==> src/rtl/spi_shift_engine.sv <==
// -----------------------------------------------------------------------------
// spi_shift_engine
// Serial datapath of an SPI master. Pops words from a TX FIFO (combinational
// read data), shifts them out on mosi while sampling miso, and pushes the
// received words into an RX FIFO. Supports SPI modes 0-3, word lengths of
// 1..DATA_BUS_SIZE bits and either bit order. Consecutive words run back to
// back under a single csN assertion while TX data is available.
//
// Ports:
//   clock, areset (async, active high), sreset (sync, aborts any frame)
//   enable                      permits starting new words
//   clockDivider                SCLK half-period = clockDivider+1 clocks
//   cpol, cpha, lsbFirst        SPI mode and bit order
//   wordLength                  bits per word minus 1
//   txEmpty, txData, txPop      TX FIFO side
//   rxFull, rxData, rxPush      RX FIFO side
//   sclk, mosi, miso, csN       SPI pins
//   busy                        high whenever not IDLE
//   rxOverrun                   sticky: a word was dropped because rxFull=1
// -----------------------------------------------------------------------------
module spi_shift_engine #(
   parameter int DATA_BUS_SIZE   = 32,
   parameter int CLOCK_DIV_WIDTH = 8
) (
   input  logic                               clock,
   input  logic                               areset,
   input  logic                               sreset,
   input  logic                               enable,
   input  logic [CLOCK_DIV_WIDTH-1:0]         clockDivider,
   input  logic                               cpol,
   input  logic                               cpha,
   input  logic                               lsbFirst,
   input  logic [$clog2(DATA_BUS_SIZE)-1:0]   wordLength,
   input  logic                               txEmpty,
   input  logic [DATA_BUS_SIZE-1:0]           txData,
   output logic                               txPop,
   input  logic                               rxFull,
   output logic [DATA_BUS_SIZE-1:0]           rxData,
   output logic                               rxPush,
   output logic                               sclk,
   output logic                               mosi,
   input  logic                               miso,
   output logic                               csN,
   output logic                               busy,
   output logic                               rxOverrun
);

   localparam int WL_W = $clog2(DATA_BUS_SIZE);
   localparam int TC_W = WL_W + 1;   // counts 0 .. 2*(wordLength+1)-1 ticks

   typedef enum logic [1:0] {IDLE = 2'd0, SETUP = 2'd1, SHIFT = 2'd2, HOLD = 2'd3} state_t;

   state_t                     state_r, state_next_s;
   logic [CLOCK_DIV_WIDTH-1:0] div_cnt_r, div_r;
   logic [TC_W-1:0]            tick_cnt_r;
   logic [DATA_BUS_SIZE-1:0]   tx_word_r, rx_sr_r, rx_data_r, rx_shift_s;
   logic [WL_W-1:0]            wl_r, drive_idx_s;
   logic                       cpol_r, cpha_r, lsb_r, sclk_r, mosi_r;
   logic                       done_r, overrun_r;
   logic                       tick_s, last_tick_s, start_s, chain_s, load_s;
   logic                       drive_s, sample_s;

   // Bit n (0 = first on the wire) of a word for the given length and bit order
   function automatic logic bit_at(input logic [DATA_BUS_SIZE-1:0] w,
                                   input logic [WL_W-1:0] wl,
                                   input logic lsb,
                                   input logic [WL_W-1:0] n);
      logic [WL_W-1:0] idx;
      idx = lsb ? n : (wl - n);
      return w[idx];
   endfunction

   assign tick_s      = (div_cnt_r == {CLOCK_DIV_WIDTH{1'b0}});
   assign last_tick_s = (state_r == SHIFT) && tick_s && (tick_cnt_r == {wl_r, 1'b1});
   assign start_s     = (state_r == IDLE) && enable && !txEmpty && !sreset;
   // Chaining decision is taken on the last tick so the next word keeps the SCLK cadence
   assign chain_s     = last_tick_s && enable && !txEmpty && !sreset;
   assign load_s      = start_s || chain_s;

   // tick_cnt_r[0]==0 means the coming tick is odd (leading edge)
   assign sample_s    = (state_r == SHIFT) && tick_s && (cpha_r ? tick_cnt_r[0] : !tick_cnt_r[0]);
   assign drive_s     = (state_r == SHIFT) && tick_s &&
                        (cpha_r ? !tick_cnt_r[0] : (tick_cnt_r[0] && !last_tick_s));
   // cpha=0 drives bit t/2 on even tick t; cpha=1 drives bit (t-1)/2 on odd tick t
   assign drive_idx_s = cpha_r ? tick_cnt_r[TC_W-1:1] : (tick_cnt_r[TC_W-1:1] + WL_W'(1));

   // msb-first enters at bit 0; lsb-first enters at bit wordLength and moves down
   assign rx_shift_s  = lsb_r ? ((rx_sr_r >> 1) | ({{(DATA_BUS_SIZE-1){1'b0}}, miso} << wl_r))
                              : {rx_sr_r[DATA_BUS_SIZE-2:0], miso};

   assign txPop     = load_s;
   assign rxPush    = done_r && !rxFull && !sreset;
   assign rxData    = rx_data_r;
   assign sclk      = (state_r == IDLE) ? cpol : sclk_r;
   assign mosi      = mosi_r;
   assign csN       = (state_r == IDLE);
   assign busy      = (state_r != IDLE);
   assign rxOverrun = overrun_r;

   // State register
   always_ff @(posedge clock or posedge areset) begin
      if (areset) begin
         state_r <= IDLE;
      end else if (sreset) begin
         state_r <= IDLE;
      end else begin
         state_r <= state_next_s;
      end
   end

   // Next-state logic
   always_comb begin
      state_next_s = state_r;
      case (state_r)
         IDLE: begin
            if (start_s) state_next_s = SETUP;
            else         state_next_s = IDLE;
         end
         SETUP: begin
            if (tick_s) state_next_s = SHIFT;
            else        state_next_s = SETUP;
         end
         SHIFT: begin
            if (chain_s)          state_next_s = SHIFT;
            else if (last_tick_s) state_next_s = HOLD;
            else                  state_next_s = SHIFT;
         end
         HOLD: begin
            if (tick_s) state_next_s = IDLE;
            else        state_next_s = HOLD;
         end
         default: state_next_s = IDLE;
      endcase
   end

   // Datapath: divider, tick counter, shift registers, config latch and flags
   always_ff @(posedge clock or posedge areset) begin
      if (areset) begin
         div_cnt_r <= {CLOCK_DIV_WIDTH{1'b0}}; div_r <= {CLOCK_DIV_WIDTH{1'b0}};
         tick_cnt_r <= {TC_W{1'b0}};           wl_r <= {WL_W{1'b0}};
         tx_word_r <= {DATA_BUS_SIZE{1'b0}};   rx_sr_r <= {DATA_BUS_SIZE{1'b0}};
         rx_data_r <= {DATA_BUS_SIZE{1'b0}};
         cpol_r <= 1'b0; cpha_r <= 1'b0; lsb_r <= 1'b0; sclk_r <= 1'b0; mosi_r <= 1'b0;
         done_r <= 1'b0; overrun_r <= 1'b0;
      end else if (sreset) begin
         div_cnt_r <= {CLOCK_DIV_WIDTH{1'b0}}; div_r <= {CLOCK_DIV_WIDTH{1'b0}};
         tick_cnt_r <= {TC_W{1'b0}};           wl_r <= {WL_W{1'b0}};
         tx_word_r <= {DATA_BUS_SIZE{1'b0}};   rx_sr_r <= {DATA_BUS_SIZE{1'b0}};
         rx_data_r <= {DATA_BUS_SIZE{1'b0}};
         cpol_r <= 1'b0; cpha_r <= 1'b0; lsb_r <= 1'b0; sclk_r <= 1'b0; mosi_r <= 1'b0;
         done_r <= 1'b0; overrun_r <= 1'b0;
      end else begin
         done_r <= last_tick_s;
         if (done_r && rxFull) overrun_r <= 1'b1;
         // cpha=1 takes its final sample on the last tick itself
         if (last_tick_s) rx_data_r <= sample_s ? rx_shift_s : rx_sr_r;
         if (load_s) begin
            tx_word_r  <= txData;
            rx_sr_r    <= {DATA_BUS_SIZE{1'b0}};
            cpol_r     <= cpol;
            cpha_r     <= cpha;
            lsb_r      <= lsbFirst;
            wl_r       <= wordLength;
            div_r      <= clockDivider;
            div_cnt_r  <= clockDivider;
            tick_cnt_r <= {TC_W{1'b0}};
            sclk_r     <= cpol;
            mosi_r     <= cpha ? mosi_r : bit_at(txData, wordLength, lsbFirst, {WL_W{1'b0}});
         end else begin
            case (state_r)
               IDLE: begin
                  mosi_r    <= 1'b0;
                  div_cnt_r <= div_r;
               end
               SETUP, HOLD: begin
                  if (tick_s) div_cnt_r <= div_r;
                  else        div_cnt_r <= div_cnt_r - CLOCK_DIV_WIDTH'(1);
               end
               SHIFT: begin
                  if (tick_s) begin
                     div_cnt_r  <= div_r;
                     sclk_r     <= ~sclk_r;
                     tick_cnt_r <= tick_cnt_r + TC_W'(1);
                     if (sample_s) rx_sr_r <= rx_shift_s;
                     if (drive_s)  mosi_r  <= bit_at(tx_word_r, wl_r, lsb_r, drive_idx_s);
                  end else begin
                     div_cnt_r <= div_cnt_r - CLOCK_DIV_WIDTH'(1);
                  end
               end
               default: div_cnt_r <= div_r;
            endcase
         end
      end
   end

endmodule

==> config.mk <==
export PLATFORM = ihp-sg13g2
export DESIGN_NAME = spi_shift_engine
export DESIGN_NICKNAME = d
export VERILOG_FILES = /design/src/rtl/spi_shift_engine.sv
export SDC_FILE = /design/constraint.sdc
export NUM_CORES = 1
export LEC_CHECK = 0
export BUFFER_PORTS_ARGS = -buffer_cell sg13g2_buf_4
export CAP_MARGIN = 20
export CORE_UTILIZATION = 53
export DETAILED_ROUTE_END_ITERATION = 8
export GPL_TIMING_DRIVEN = 0
export PLACE_DENSITY = 0.86
export SETUP_SLACK_MARGIN = 0.3
export SKIP_LAST_GASP = 1
export SYNTH_ARGS = -nofsm -noshare
export SYNTH_HDL_FRONTEND = slang
export SYNTH_SLANG_ARGS = --single-unit
==> constraint.sdc <==
create_clock -name clock -period 3.3 [get_ports clock]
set_clock_uncertainty 0.2 [all_clocks]
set_input_delay 0.495 -clock clock [delete_from_list [all_inputs] [get_ports clock]]
set_output_delay 0.495 -clock clock [all_outputs]
set_load 0.005 [all_outputs]
# --- Word level (Yosys, flattened, before mapping) ---
# Index checks and enable logic that the tools add are counted.
op_classes:
  order_cmp: 2
  n_eq_ne: 7
  n_reduce_logical: 32
  bitwise_logic: 2
  n_mux: 56
  addsub: 4
  shifts: 1
op_table:
  columns: ["operator", "count"]
  rows:
  - ["two-way mux 32 bit", 10]
  - ["two-way mux 8 bit", 5]
  - ["OR 31 x 32 -> 32 bit", 1]
  - ["left shift 1 x 5 -> 32 bit", 1]
  - ["two-way mux 5 bit", 5]
  - ["two-way mux 1 bit", 24]
  - ["two-way mux 6 bit", 4]
  - ["case mux 8 bit (2 select lines)", 1]
  - ["logical AND 1 bit", 14]
  - ["< comparator 5 x 6 -> 1 bit, second input constant", 2]
  - ["binary-select mux 1 bit (select 5 bit)", 2]
  - ["logical NOT 8 bit", 1]
  - ["!= test 4 bit, second input constant", 2]
  - ["case mux 2 bit (4 select lines)", 1]
  - ["nonzero test 2 bit", 4]
  - ["subtractor 8 x 1 -> 8 bit, second input constant", 1]
  - ["adder 6 x 1 -> 6 bit, second input constant", 1]
  - ["== test 6 bit", 1]
  - ["two-way mux 2 bit", 3]
  - ["nonzero test 3 bit", 2]
  - ["adder 5 x 1 -> 5 bit, second input constant", 1]
  - ["logical NOT 1 bit", 5]
  - ["subtractor 5 bit", 1]
  - ["== test 2 bit, second input constant", 2]
  - ["10 further kinds", 10]
word_totals:
  register_bits: 131
  wordCells: 118

# --- Logic depth before layout (Yosys ltp) ---
# Gate-level depths: netlist of the first run.
depth:
  depth_word: 12
  ltp_mapped: 14
  mapped_depth_nobuf: 11

# --- Worst setup path after synthesis of the first run ---
# Ideal clock, no wire load.
synth_path:
  path_type: "register to output"
  start: "reg div_cnt_r[0]"
  end: "out txPop"
  path_buffers: 6
  arrival_ps: 1400
  slack_ps: 1205
  stages_incl_launch_ff: 12
  path_cell_list: "dfrbpq_1 -> or4_1 -> buf_4 -> nor3_2 -> nor2b_2 -> buf_2 -> o21ai_1 -> buf_4 -> inv_4 -> buf_8 -> buf_4 -> buf_2"
synth_via:
  elab_chain_cells: 7
synth_lines:
  columns: ["element", "line", "rtl"]
  rows:
  - ["from (decl)", "54", "logic [CLOCK_DIV_WIDTH-1:0] div_cnt_r, div_r;"]
  - ["from (signal assigned)", "139", "div_cnt_r <= {CLOCK_DIV_WIDTH{1'b0}}; div_r <= {CLOCK_DIV_WIDTH{1'b0}};"]
  - ["from (signal assigned)", "146", "div_cnt_r <= {CLOCK_DIV_WIDTH{1'b0}}; div_r <= {CLOCK_DIV_WIDTH{1'b0}};"]
  - ["from (signal assigned)", "165", "div_cnt_r <= clockDivider;"]
  - ["logical NOT 8 bit", "73", "assign tick_s = (div_cnt_r == {CLOCK_DIV_WIDTH{1'b0}});"]
  - ["logical AND 1 bit (2 in a row)", "74", "assign last_tick_s = (state_r == SHIFT) && tick_s && (tick_cnt_r == {wl_r, 1'b1});"]
  - ["logical AND 1 bit (3 in a row)", "77", "assign chain_s = last_tick_s && enable && !txEmpty && !sreset;"]
  - ["logical OR 1 bit", "78", "assign load_s = start_s || chain_s;"]
  - ["to (decl)", "36", "output logic txPop,"]
# Every way passes these cells.

# --- Worst setup path after layout of the first run ---
layout_path:
  start: "reg wl_r[2]"
  end: "reg mosi_r (netlist: mosi)"
layout_via:
  elab_chain_cells: 9
  word_cells_on_any_way: 24
layout_lines:
  columns: ["element", "line", "rtl"]
  rows:
  - ["from (decl)", "57", "logic [WL_W-1:0] wl_r, drive_idx_s;"]
  - ["from (signal assigned)", "140", "tick_cnt_r <= {TC_W{1'b0}}; wl_r <= {WL_W{1'b0}};"]
  - ["from (signal assigned)", "147", "tick_cnt_r <= {TC_W{1'b0}}; wl_r <= {WL_W{1'b0}};"]
  - ["from (signal assigned)", "163", "wl_r <= wordLength;"]
  - ["subtractor 5 bit", "69", "idx = lsb ? n : (wl - n);"]
  - ["two-way mux 5 bit", "69", null]
  - ["binary-select mux 1 bit (select 5 bit)", "70", "return w[idx];"]
  - ["two-way mux 1 bit (implied by the code)", "70", null]
  - ["two-way mux 1 bit", "185", "if (drive_s) mosi_r <= bit_at(tx_word_r, wl_r, lsb_r, drive_idx_s);"]
  - ["two-way mux 1 bit", "180", "if (tick_s) begin"]
  - ["case mux 1 bit (2 select lines)", "170", "case (state_r)"]
  - ["two-way mux 1 bit", "157", "if (load_s) begin"]
  - ["two-way mux 1 bit", "145", "end else if (sreset) begin"]
  - ["to (signal assigned)", "168", "mosi_r <= cpha ? mosi_r : bit_at(txData, wordLength, lsbFirst, {WL_W{1'b0}});"]
  - ["to (signal assigned)", "185", null]
  - ["to (decl)", "58", "logic cpol_r, cpha_r, lsb_r, sclk_r, mosi_r;"]
# Parallel ways exist; a longest one is shown, timed or not. The select of a mux whose other input is x is not followed.
# A chain may end at the register's enable or synchronous reset.

==> out/metrics.cfg, run 1 <==
[die]
io_pins=94
tapCellCount=0
die_area_mm2=0.0382
die_h_um=196
initial_utilization=0.538
rows=42
coreArea_mm2=0.0254
die_w_um=196

[global_route]
antenna_found_initial=0
grt_use_metal3=0.173
use_metal4=0.00647
grt_usage=0.114
grt_start_max_net_pins=17
grt_use_metal2=0.291
grt_overflow_total=0
grt-busiest-layer=Metal2
grt_pass1_wl_um=51300
grt_pass1_vias=7549

[sta]
drv_fanout=1
worst_pin_slew_ns=0.468
setup_violations=0
period_share=0.962
period_needed_ns=3.17
fmax_ghz=0.315
drv_slew=0
relSlewSlack=0.813
hold_viol=0
rsz0062_at_grt=yes
setup_tns_ns=0
fin_hold_ws_ns=0.0851
setup_slack_ns=0.125

[worst_setup_path]
crit_required_ns=3.35
slowest_delay_ns=0.18
endpoint_kind=flop
cp_data_arrival_time_ns=3.23
critPathMostFrequentCell=buf_1
critPathKind=flop to flop
critical_path.top_delay_family=buffers and inverters
crit_fanout=4
critPathLaunchType=flop
critPathBufInv=27
crit_slowest_cell=nor4_2

[finish]
fill_cells=1160
drive_gt1_frac=0.151
area_delta_synth_final_pct=28.2
layout_common_cells=buf_1 (174), nand2_1 (136), dfrbpq_1 (130), a21oi_1 (120), nor2_1 (106)
nets=1217
final_common_cell=buf_1
n_antenna_cell=0
final_area_mm2=0.0175

[synthesis]
avgSynthCellArea_um2=15.2
syn_nets=952
synth_ff_type=dfrbpq_1
ys_seq_area_frac=0.470
synthCells=897
syn_area_mm2=0.0137
synth.distinct_cells=32
yosysWarnings=1
ys_seq_elements=131

[clock_tree]
path_clk_slew_ns=0.03
cts_root_buffer=buf_8
hold_buffers=0
cts.htree.levels=5
clock_path_buffers=3
clock_latency_ns=0.37
cts_tree=done
cts_sinks=131
cts_buffers=49

[pwr]
p_per_area_mw_per_mm2=274
p_leak_nw=625
peakVddDrop_mv=3.97

[job]
max-cap-violations=0

[placement]
io_buffers=87
dp_slack_ns=0.317
dp_hpwl_um=24100
placed_area_mm2=0.0155
gp_congestion=0.499

[routing]
vias_per_cell=6.63
drt_iter0_markers=617
drt-total-wl_um=32800
vias=7713
drc_errors=0
avgRoutedWirePerCell_um=28.2
antenna_left=0
drt_pass1_iterations=5

[min_path]
hp-class=flop to flop

[outcome]
violations=fanout limit
status=finished, violations left

## cell type report
| cell class | count | area (µm²) | area share |
|---|---|---|---|
| Inverter | 17 | 99.8 | 0.00570 |
| Clock buffer | 49 | 1500 | 0.0859 |
| Multi-Input combinational cell | 672 | 6540 | 0.374 |
| Sequential cell | 131 | 6420 | 0.367 |
| Clock inverter | 3 | 16.3 | 0.000933 |
| Timing Repair Buffer | 214 | 2270 | 0.129 |
| Buffer | 77 | 659 | 0.0376 |
## Yosys cell counts (2+ instances only)
library cell	count	area, µm²
dfrbpq_1	131	6420
nand2b_1	13	118
nand2_1	137	994
mux2_1	7	127
nor2_1	106	769
buf_4	4	58.1
buf_2	16	145
or4_1	3	43.5
a221oi_1	19	276
buf_1	56	406
xor2_1	12	174
nor3_1	56	508
or3_1	4	50.8
o21ai_1	52	472
nand4_1	5	54.4
nand3b_1	4	50.8
xnor2_1	10	145
nor3_2	2	32.7
mux4_1	14	533
nor4_1	5	54.4
and2_1	23	209
a21o_1	17	216
nor2b_1	38	345
nand3_1	15	136
inv_1	16	87.1
a22oi_1	6	65.1
a21oi_1	121	1100
## per-layer routing
layer	wire (µm)	up-vias
Metal1	-	3741
Metal2	16600	3608
Metal3	13900	354
Metal4	2190	10
Metal5	105	-
## kinds of logic after synthesis
family,synth area share
xor gates and xnor gates,0.0234
AOI/OAI and AO/OA,0.156
DFF,0.470
and+or+nand+nor,0.249
buffers and inverters,0.0535
muxes,0.0484
## what timing repair did
action	in CTS	in global routing
resized for setup	7	17
pin swaps	3	9
endpoints found under the setup margin	1	3
setup buffers	26	18
hold endpoints to repair	0	0
## state kept, by name, indices dropped and copies added, names as in the netlist
| register | cells |
|---|---|
| state_r | 2 |
| rxOverrun | 1 |
| div_r | 8 |
| div_cnt_r | 8 |
| done_r | 1 |
| tick_cnt_r | 6 |
| rxData | 32 |
| mosi | 1 |
| lsb_r | 1 |
| cpha_r | 1 |
| wl_r | 5 |
| rx_sr_r | 32 |
| tx_word_r | 32 |
| sclk_r | 1 |
## tightest hold or removal path, cell delays in order, from the launching register on
cell and delay [ns]:
dfrbpq_1 0.18, a21oi_1 0.05, nor2_1 0.03
## where the power goes
| part | internal, mW | switching (mW) |
|---|---|---|
| sequential | 2.22 | 0.0219 |
| clock | 1.44 | 0.603 |
| combinational | 0.229 | 0.291 |
## worst paths after layout
check,start,end,slack [ns],cells past startpoint
worst max-delay path,wl_r[2],mosi,0.13,36
worst min-delay path,rxOverrun,rxOverrun,0.09,2
worst max register to register,wl_r[2],mosi,0.13,36
worst min register to register,rxOverrun,rxOverrun,0.09,2
max in group asynchronous,areset,div_cnt_r[4],1.95,5
min in group asynchronous,areset,tx_word_r[3],0.36,3
## per-stage QoR
| step | std cells | power [mW] | util |
|---|---|---|---|
| global route | 1163 | 4.93 | 0.690 |
| detailed placement | 1067 | 2.73 | 0.612 |
| global placement | 984 | 2.69 | 0.588 |
| CTS | 1145 | 4.77 | 0.680 |
| floorplan | 897 | 2.56 | - |
| finish | 1163 | 4.80 | 0.690 |
Note: power is estimated with default switching activity, not from simulation.
==> inputs of run 2 (changes only) <==
--- a/config.mk
+++ b/config.mk
@@ -9,7 +9,7 @@
 export CAP_MARGIN = 20
 export CORE_UTILIZATION = 53
 export DETAILED_ROUTE_END_ITERATION = 8
-export GPL_TIMING_DRIVEN = 0
+export HOLD_SLACK_MARGIN = 0.12
 export PLACE_DENSITY = 0.86
 export SETUP_SLACK_MARGIN = 0.3
 export SKIP_LAST_GASP = 1
==> out/metrics.cfg, run 2 (same netlist as run 1, synthesis figures left out) <==
[outcome]
status=finished, violations left  ; unchanged
violations=fanout limit  ; unchanged

[die]
initial_utilization=0.538  ; unchanged
die_area_mm2=0.0382  ; unchanged
tapCellCount=0  ; unchanged
rows=42  ; unchanged
die_h_um=196  ; unchanged
die_w_um=196  ; unchanged
coreArea_mm2=0.0254  ; unchanged
io_pins=94  ; unchanged

[placement]
gp_congestion=0.500  ; was 0.499
placed_area_mm2=0.0151  ; was 0.0155 mm²
dp_hpwl_um=21100  ; was 24100 µm
dp_slack_ns=0.961  ; was 0.317 ns
io_buffers=93  ; was 87

[sta]
fmax_ghz=0.353  ; was 0.315 GHz
setup_violations=0  ; unchanged
setup_slack_ns=0.468  ; was 0.125 ns
fin_hold_ws_ns=0.106  ; was 0.0851 ns
period_needed_ns=2.83  ; was 3.17 ns
drv_slew=0  ; unchanged
period_share=0.858  ; was 0.962
relSlewSlack=0.744  ; was 0.813
hold_viol=0  ; unchanged
drv_fanout=1  ; unchanged
setup_tns_ns=0  ; unchanged
rsz0062_at_grt=no  ; was yes
worst_pin_slew_ns=0.643  ; was 0.468 ns

[clock_tree]
cts.htree.levels=5  ; unchanged
cts_root_buffer=buf_8  ; unchanged
path_clk_slew_ns=0.03  ; about the same
cts_tree=done  ; unchanged
cts_resized=0  ; was 7
cts_sinks=131  ; unchanged
clock_path_buffers=3  ; unchanged
cts_buffers=49  ; unchanged
clock_latency_ns=0.37  ; about the same

[finish]
multi_input_comb_area_mm2=0.00651  ; was 0.00654 mm²
seq_area_mm2=0.00642  ; about the same
final_area_mm2=0.0180  ; was 0.0175 mm²
n_antenna_cell=0  ; unchanged
area_delta_synth_final_pct=31.6  ; was 28.2%
nets=1206  ; was 1217
layout_common_cells=nand2_1 (137), dfrbpq_1 (131), a21oi_1 (121), buf_1 (108), nor2_1 (106)  ; was buf_1 (174), nand2_1 (136), dfrbpq_1 (130), a21oi_1 (120), nor2_1 (106)
drive_gt1_frac=0.128  ; was 0.151
final_common_cell=nand2_1  ; was buf_1
fill_cells=1045  ; was 1160

[worst_setup_path]
endpoint_kind=flop  ; unchanged
critPathKind=flop to flop  ; unchanged
cp_data_arrival_time_ns=2.88  ; was 3.23 ns
worst-r2r-setup-slack_ns=0.47  ; was 0.13 ns
crit_fanout=8  ; was 4
critPathLaunchType=flop  ; unchanged
crit_required_ns=3.35  ; about the same

[routing]
avgRoutedWirePerCell_um=30.5  ; was 28.2 µm
drt_iter0_markers=818  ; was 617
drc_errors=0  ; unchanged
vias=8042  ; was 7713
antenna_left=0  ; unchanged
drt-total-wl_um=35100  ; was 32800 µm
vias_per_cell=6.98  ; was 6.63
drt_pass1_iterations=5  ; unchanged

[pwr]
p_per_area_mw_per_mm2=269  ; was 274 mW/mm²
p_leak_nw=625  ; about the same
power_mw=4.83  ; was 4.80 mW
peakVddDrop_mv=7.04  ; was 3.97 mV

[global_route]
antenna_found_initial=0  ; unchanged
grt_overflow_total=0  ; unchanged
grt_start_max_net_pins=17  ; unchanged
grt_pass1_wl_um=54200  ; was 51300 µm
grt_usage=0.121  ; was 0.114
grt_pass1_vias=7754  ; was 7549

[min_path]
hp-class=flop to flop  ; unchanged

[job]
max-cap-violations=0  ; unchanged

run 2: cell type report:
cell class | count | share of cell area
Clock buffer | 49 | 0.0837
Clock inverter | 3 | 0.000909
Inverter | 17 | 0.00555
Multi-Input combinational cell | 672 | 0.362
Sequential cell | 131 | 0.357
Timing Repair Buffer | 280 | 0.190
run 2: metrics by stage:
step	util	instances
6_report	0.708	1152
5_1_grt	0.708	1152
4_1_cts	0.707	1149
2_1_floorplan	-	897
3_5_place_dp	0.597	1019
3_3_place_gp	0.597	1019
run 2: timing repair:
item / in CTS / in global routing
setup buffers: 0 / 3
hold buffers: 78 / 0
hold endpoints to repair: 50 / 0
endpoints found under the setup margin: 0 / 6
run 2: where the power goes:
group	total [mW]	switching [mW]	internal, mW
registers	2.25	0.0305	2.22
clock network	2.07	0.627	1.44
logic	0.519	0.284	0.236
run 2: critical path: stages, from the launching register on:
cell	delay, ns
dfrbpq_1	0.22
or4_1	0.32
nor3_2	0.32
nor2b_2	0.24
o21ai_1	0.11
buf_4	0.12
inv_4	0.05
buf_1	0.16
buf_1	0.19
buf_1	0.20
nand2_1	0.12
a21oi_1	0.08
dlygate4sd3_1	0.38
run 2: path summary, 6_finish.rpt:
path	start	to	cells past startpoint
setup reg to reg	div_cnt_r[0]	tx_word_r[27]	12
hold reg to reg	tx_word_r[6]	tx_word_r[6]	2
min in group asynchronous	areset	rxData[28]	3
setup / recovery	div_cnt_r[0]	tx_word_r[27]	12
hold / removal	tx_word_r[6]	tx_word_r[6]	2
max in group asynchronous	areset	div_r[2]	5
run 2: metal layers:
metal / GRT usage / routed length, µm / share of wire
Metal2: 0.326 / 17200 / 0.49
Metal5: 0 / 87 / 0.0025
Metal4: 0.0228 / 4630 / 0.13
Metal3: 0.159 / 13200 / 0.38
==> inputs of run 3 (changes only) <==
--- a/config.mk
+++ b/config.mk
@@ -7,10 +7,10 @@
 export LEC_CHECK = 0
 export BUFFER_PORTS_ARGS = -buffer_cell sg13g2_buf_4
 export CAP_MARGIN = 20
-export CORE_UTILIZATION = 53
+export CORE_UTILIZATION = 59
 export DETAILED_ROUTE_END_ITERATION = 8
 export HOLD_SLACK_MARGIN = 0.12
-export PLACE_DENSITY = 0.86
+export PLACE_DENSITY = 0.9
 export SETUP_SLACK_MARGIN = 0.3
 export SKIP_LAST_GASP = 1
 export SYNTH_ARGS = -nofsm -noshare
==> constraint.sdc (replaced) <==
create_clock -name clock -period 3.6 [get_ports clock]
set_clock_uncertainty 0.2 [all_clocks]
set_input_delay 0.54 -clock clock [delete_from_list [all_inputs] [get_ports clock]]
set_output_delay 0.54 -clock clock [all_outputs]
set_load 0.005 [all_outputs]
==> out/metrics.cfg, run 3 (same netlist as run 1, synthesis figures left out) <==
[pwr]
power_frac_comb=0.100  ; was 0.107
swShare=0.190  ; was 0.195
switchingPower_uw=828  ; was 942 µW
p_clk_frac=0.429  ; was 0.427
p_leak_nw=479  ; was 625 nW
p_int_mw=3.54  ; was 3.89 mW
p_per_area_mw_per_mm2=255  ; was 269 mW/mm²
peakVddDrop_mv=5.01  ; was 7.04 mV
power_frac_seq=0.472  ; was 0.465

[die]
die_area_mm2=0.0350  ; was 0.0382 mm²
die_w_um=187  ; was 196 µm
tapCellCount=0  ; unchanged
die_h_um=187  ; was 196 µm
coreArea_mm2=0.0224  ; was 0.0254 mm²
rows=39  ; was 42
io_pins=94  ; unchanged
initial_utilization=0.611  ; was 0.538

[sta]
setup_slack_ns=0.930  ; was 0.468 ns
relSlewSlack=0.649  ; was 0.744
rsz0062_at_grt=no  ; unchanged
setup_tns_ns=0  ; unchanged
drv_fanout=1  ; unchanged
fmax_ghz=0.374  ; was 0.353 GHz
worst_pin_slew_ns=0.880  ; was 0.643 ns
hold_viol=0  ; unchanged
fin_hold_ws_ns=0.114  ; was 0.106 ns
period_share=0.742  ; was 0.858
period_needed_ns=2.67  ; was 2.83 ns
setup_violations=0  ; unchanged
drv_slew=0  ; unchanged

[worst_setup_path]
critical_path.top_delay_family=simple AND/OR/NAND/NOR gates  ; was buffers and inverters
slowest_delay_ns=0.31  ; was 0.38 ns
critPathBufInv=5  ; was 6
reg2reg_from=div_cnt_r[0]  ; unchanged
endpoint_kind=flop  ; unchanged
crit_fanout=8  ; unchanged
crit_slowest_cell=or4_1  ; was dlygate4sd3_1
critPathKind=flop to flop  ; unchanged
path_cells=or4_1 -> nor3_2 -> nor2b_2 -> o21ai_1 -> inv_4 -> buf_1 -> buf_1 -> buf_1 -> buf_1 -> nand2_1 -> a21oi_1  ; was or4_1 -> nor3_2 -> nor2b_2 -> o21ai_1 -> buf_4 -> inv_4 -> buf_1 -> buf_1 -> buf_1 -> nand2_1 -> a21oi_1 -> dlygate4sd3_1
crit_cells=11  ; was 12
crit_path_start=div_cnt_r[0]  ; unchanged
critPathLaunchType=flop  ; unchanged
cp_data_arrival_time_ns=2.71  ; was 2.88 ns
critPathMostFrequentCell=buf_1  ; unchanged
crit_required_ns=3.64  ; was 3.35 ns
reg2regPathDepth=11  ; was 12

[placement]
dp_slack_ns=1.10  ; was 0.961 ns
gp_congestion=0.521  ; was 0.500
placed_cells=1021  ; was 1019
dp_hpwl_um=21300  ; was 21100 µm
io_buffers=93  ; unchanged
placed_area_mm2=0.0152  ; was 0.0151 mm²

[global_route]
grt_start_max_net_pins=17  ; unchanged
grt_usage=0.128  ; was 0.121
grt_overflow_total=0  ; unchanged
grt_pass1_wl_um=51300  ; was 54200 µm
antenna_found_initial=0  ; unchanged
grt_pass1_vias=7501  ; was 7754

[routing]
metal4_length_um=2970  ; was 4630 µm
wl_metal3_um=13200  ; about the same
drt_pass1_iterations=5  ; unchanged
drc_errors=0  ; unchanged
vias_per_cell=6.96  ; was 6.98
drt_iter0_markers=693  ; was 818
antenna_left=0  ; unchanged
vias=7652  ; was 8042
drt-total-wl_um=32700  ; was 35100 µm
avgRoutedWirePerCell_um=29.8  ; was 30.5 µm
wl_metal2_um=16500  ; was 17200 µm

[min_path]
holdPathStages=2  ; unchanged
min-delay-start=tx_word_r[17]  ; was tx_word_r[6]
hp-class=flop to flop  ; unchanged

[finish]
layout_common_cells=nand2_1 (137), dfrbpq_1 (131), a21oi_1 (121), buf_1 (108), nor2_1 (106)  ; unchanged
n_antenna_cell=0  ; unchanged
nets=1154  ; was 1206
final_common_cell=nand2_1  ; unchanged
final_area_mm2=0.0171  ; was 0.0180 mm²
final_cells=1100  ; was 1152
area_delta_synth_final_pct=25.4  ; was 31.6%
drive_gt1_frac=0.133  ; was 0.128

[clock_tree]
cts_setup_buffers=0  ; unchanged
cts.htree.levels=5  ; unchanged
cts_resized=0  ; unchanged
cts_buffers=49  ; unchanged
clock_latency_ns=0.37  ; about the same
cts_root_buffer=buf_8  ; unchanged
cts_tree=done  ; unchanged
clock_path_buffers=3  ; unchanged
hold_buffers=26  ; was 78
path_clk_slew_ns=0.03  ; about the same
cts_sinks=131  ; unchanged

[outcome]
violations=fanout limit  ; unchanged
status=finished, violations left  ; unchanged

[job]
max-cap-violations=0  ; unchanged

==> run 3: stage by stage <==
stage | util | total power, mW
3_5_place_dp | 0.678 | 2.47
6_report | 0.765 | 4.37
3_3_place_gp | 0.678 | 2.45
5_1_grt | 0.765 | 4.48
4_1_cts | 0.765 | 4.34
2_1_floorplan | - | 2.35
==> run 3: path summary, 6_finish.rpt <==
path	to	slack, ns
max in group asynchronous	rxData[8]	2.13
min	tx_word_r[17]	0.11
max reg2reg	tx_word_r[11]	0.93
min reg2reg	tx_word_r[17]	0.11
min in group asynchronous	tx_word_r[7]	0.26
max	tx_word_r[11]	0.93
==> run 3: area by class of cell <==
| class | count | area (µm²) |
|---|---|---|
| multi-input cells | 672 | 6510 |
| clock inverters | 3 | 16.3 |
| clock buffers | 49 | 1500 |
| inverters | 17 | 98.0 |
| fillers | 848 | 5240 |
| repair buffers | 228 | 2570 |
| flip-flops and latches | 131 | 6420 |
==> run 3: worst register-to-register path: stages (launching register included) <==
cell and delay (ns):
dfrbpq_1 0.21, or4_1 0.31, nor3_2 0.29, nor2b_2 0.23, o21ai_1 0.26, inv_4 0.09
buf_1 0.15, buf_1 0.20, buf_1 0.20, buf_1 0.21, nand2_1 0.12, a21oi_1 0.08
==> run 3: per-layer routing <==
| layer | global-route usage | share of wire |
|---|---|---|
| Metal2 | 0.337 | 0.51 |
| Metal3 | 0.181 | 0.40 |
| Metal4 | 0.0100 | 0.091 |
| Metal5 | 0 | 0.00073 |
==> run 3: power groups by stage <==
stage | clock network (mW) | logic (mW) | registers [mW]
finish | 1.87 | 0.436 | 2.06
global route | 1.94 | 0.469 | 2.06
CTS | 1.86 | 0.420 | 2.06
detailed placement | 0 | 0.393 | 2.07
global placement | 0 | 0.383 | 2.07
floorplan | 0 | 0.280 | 2.07
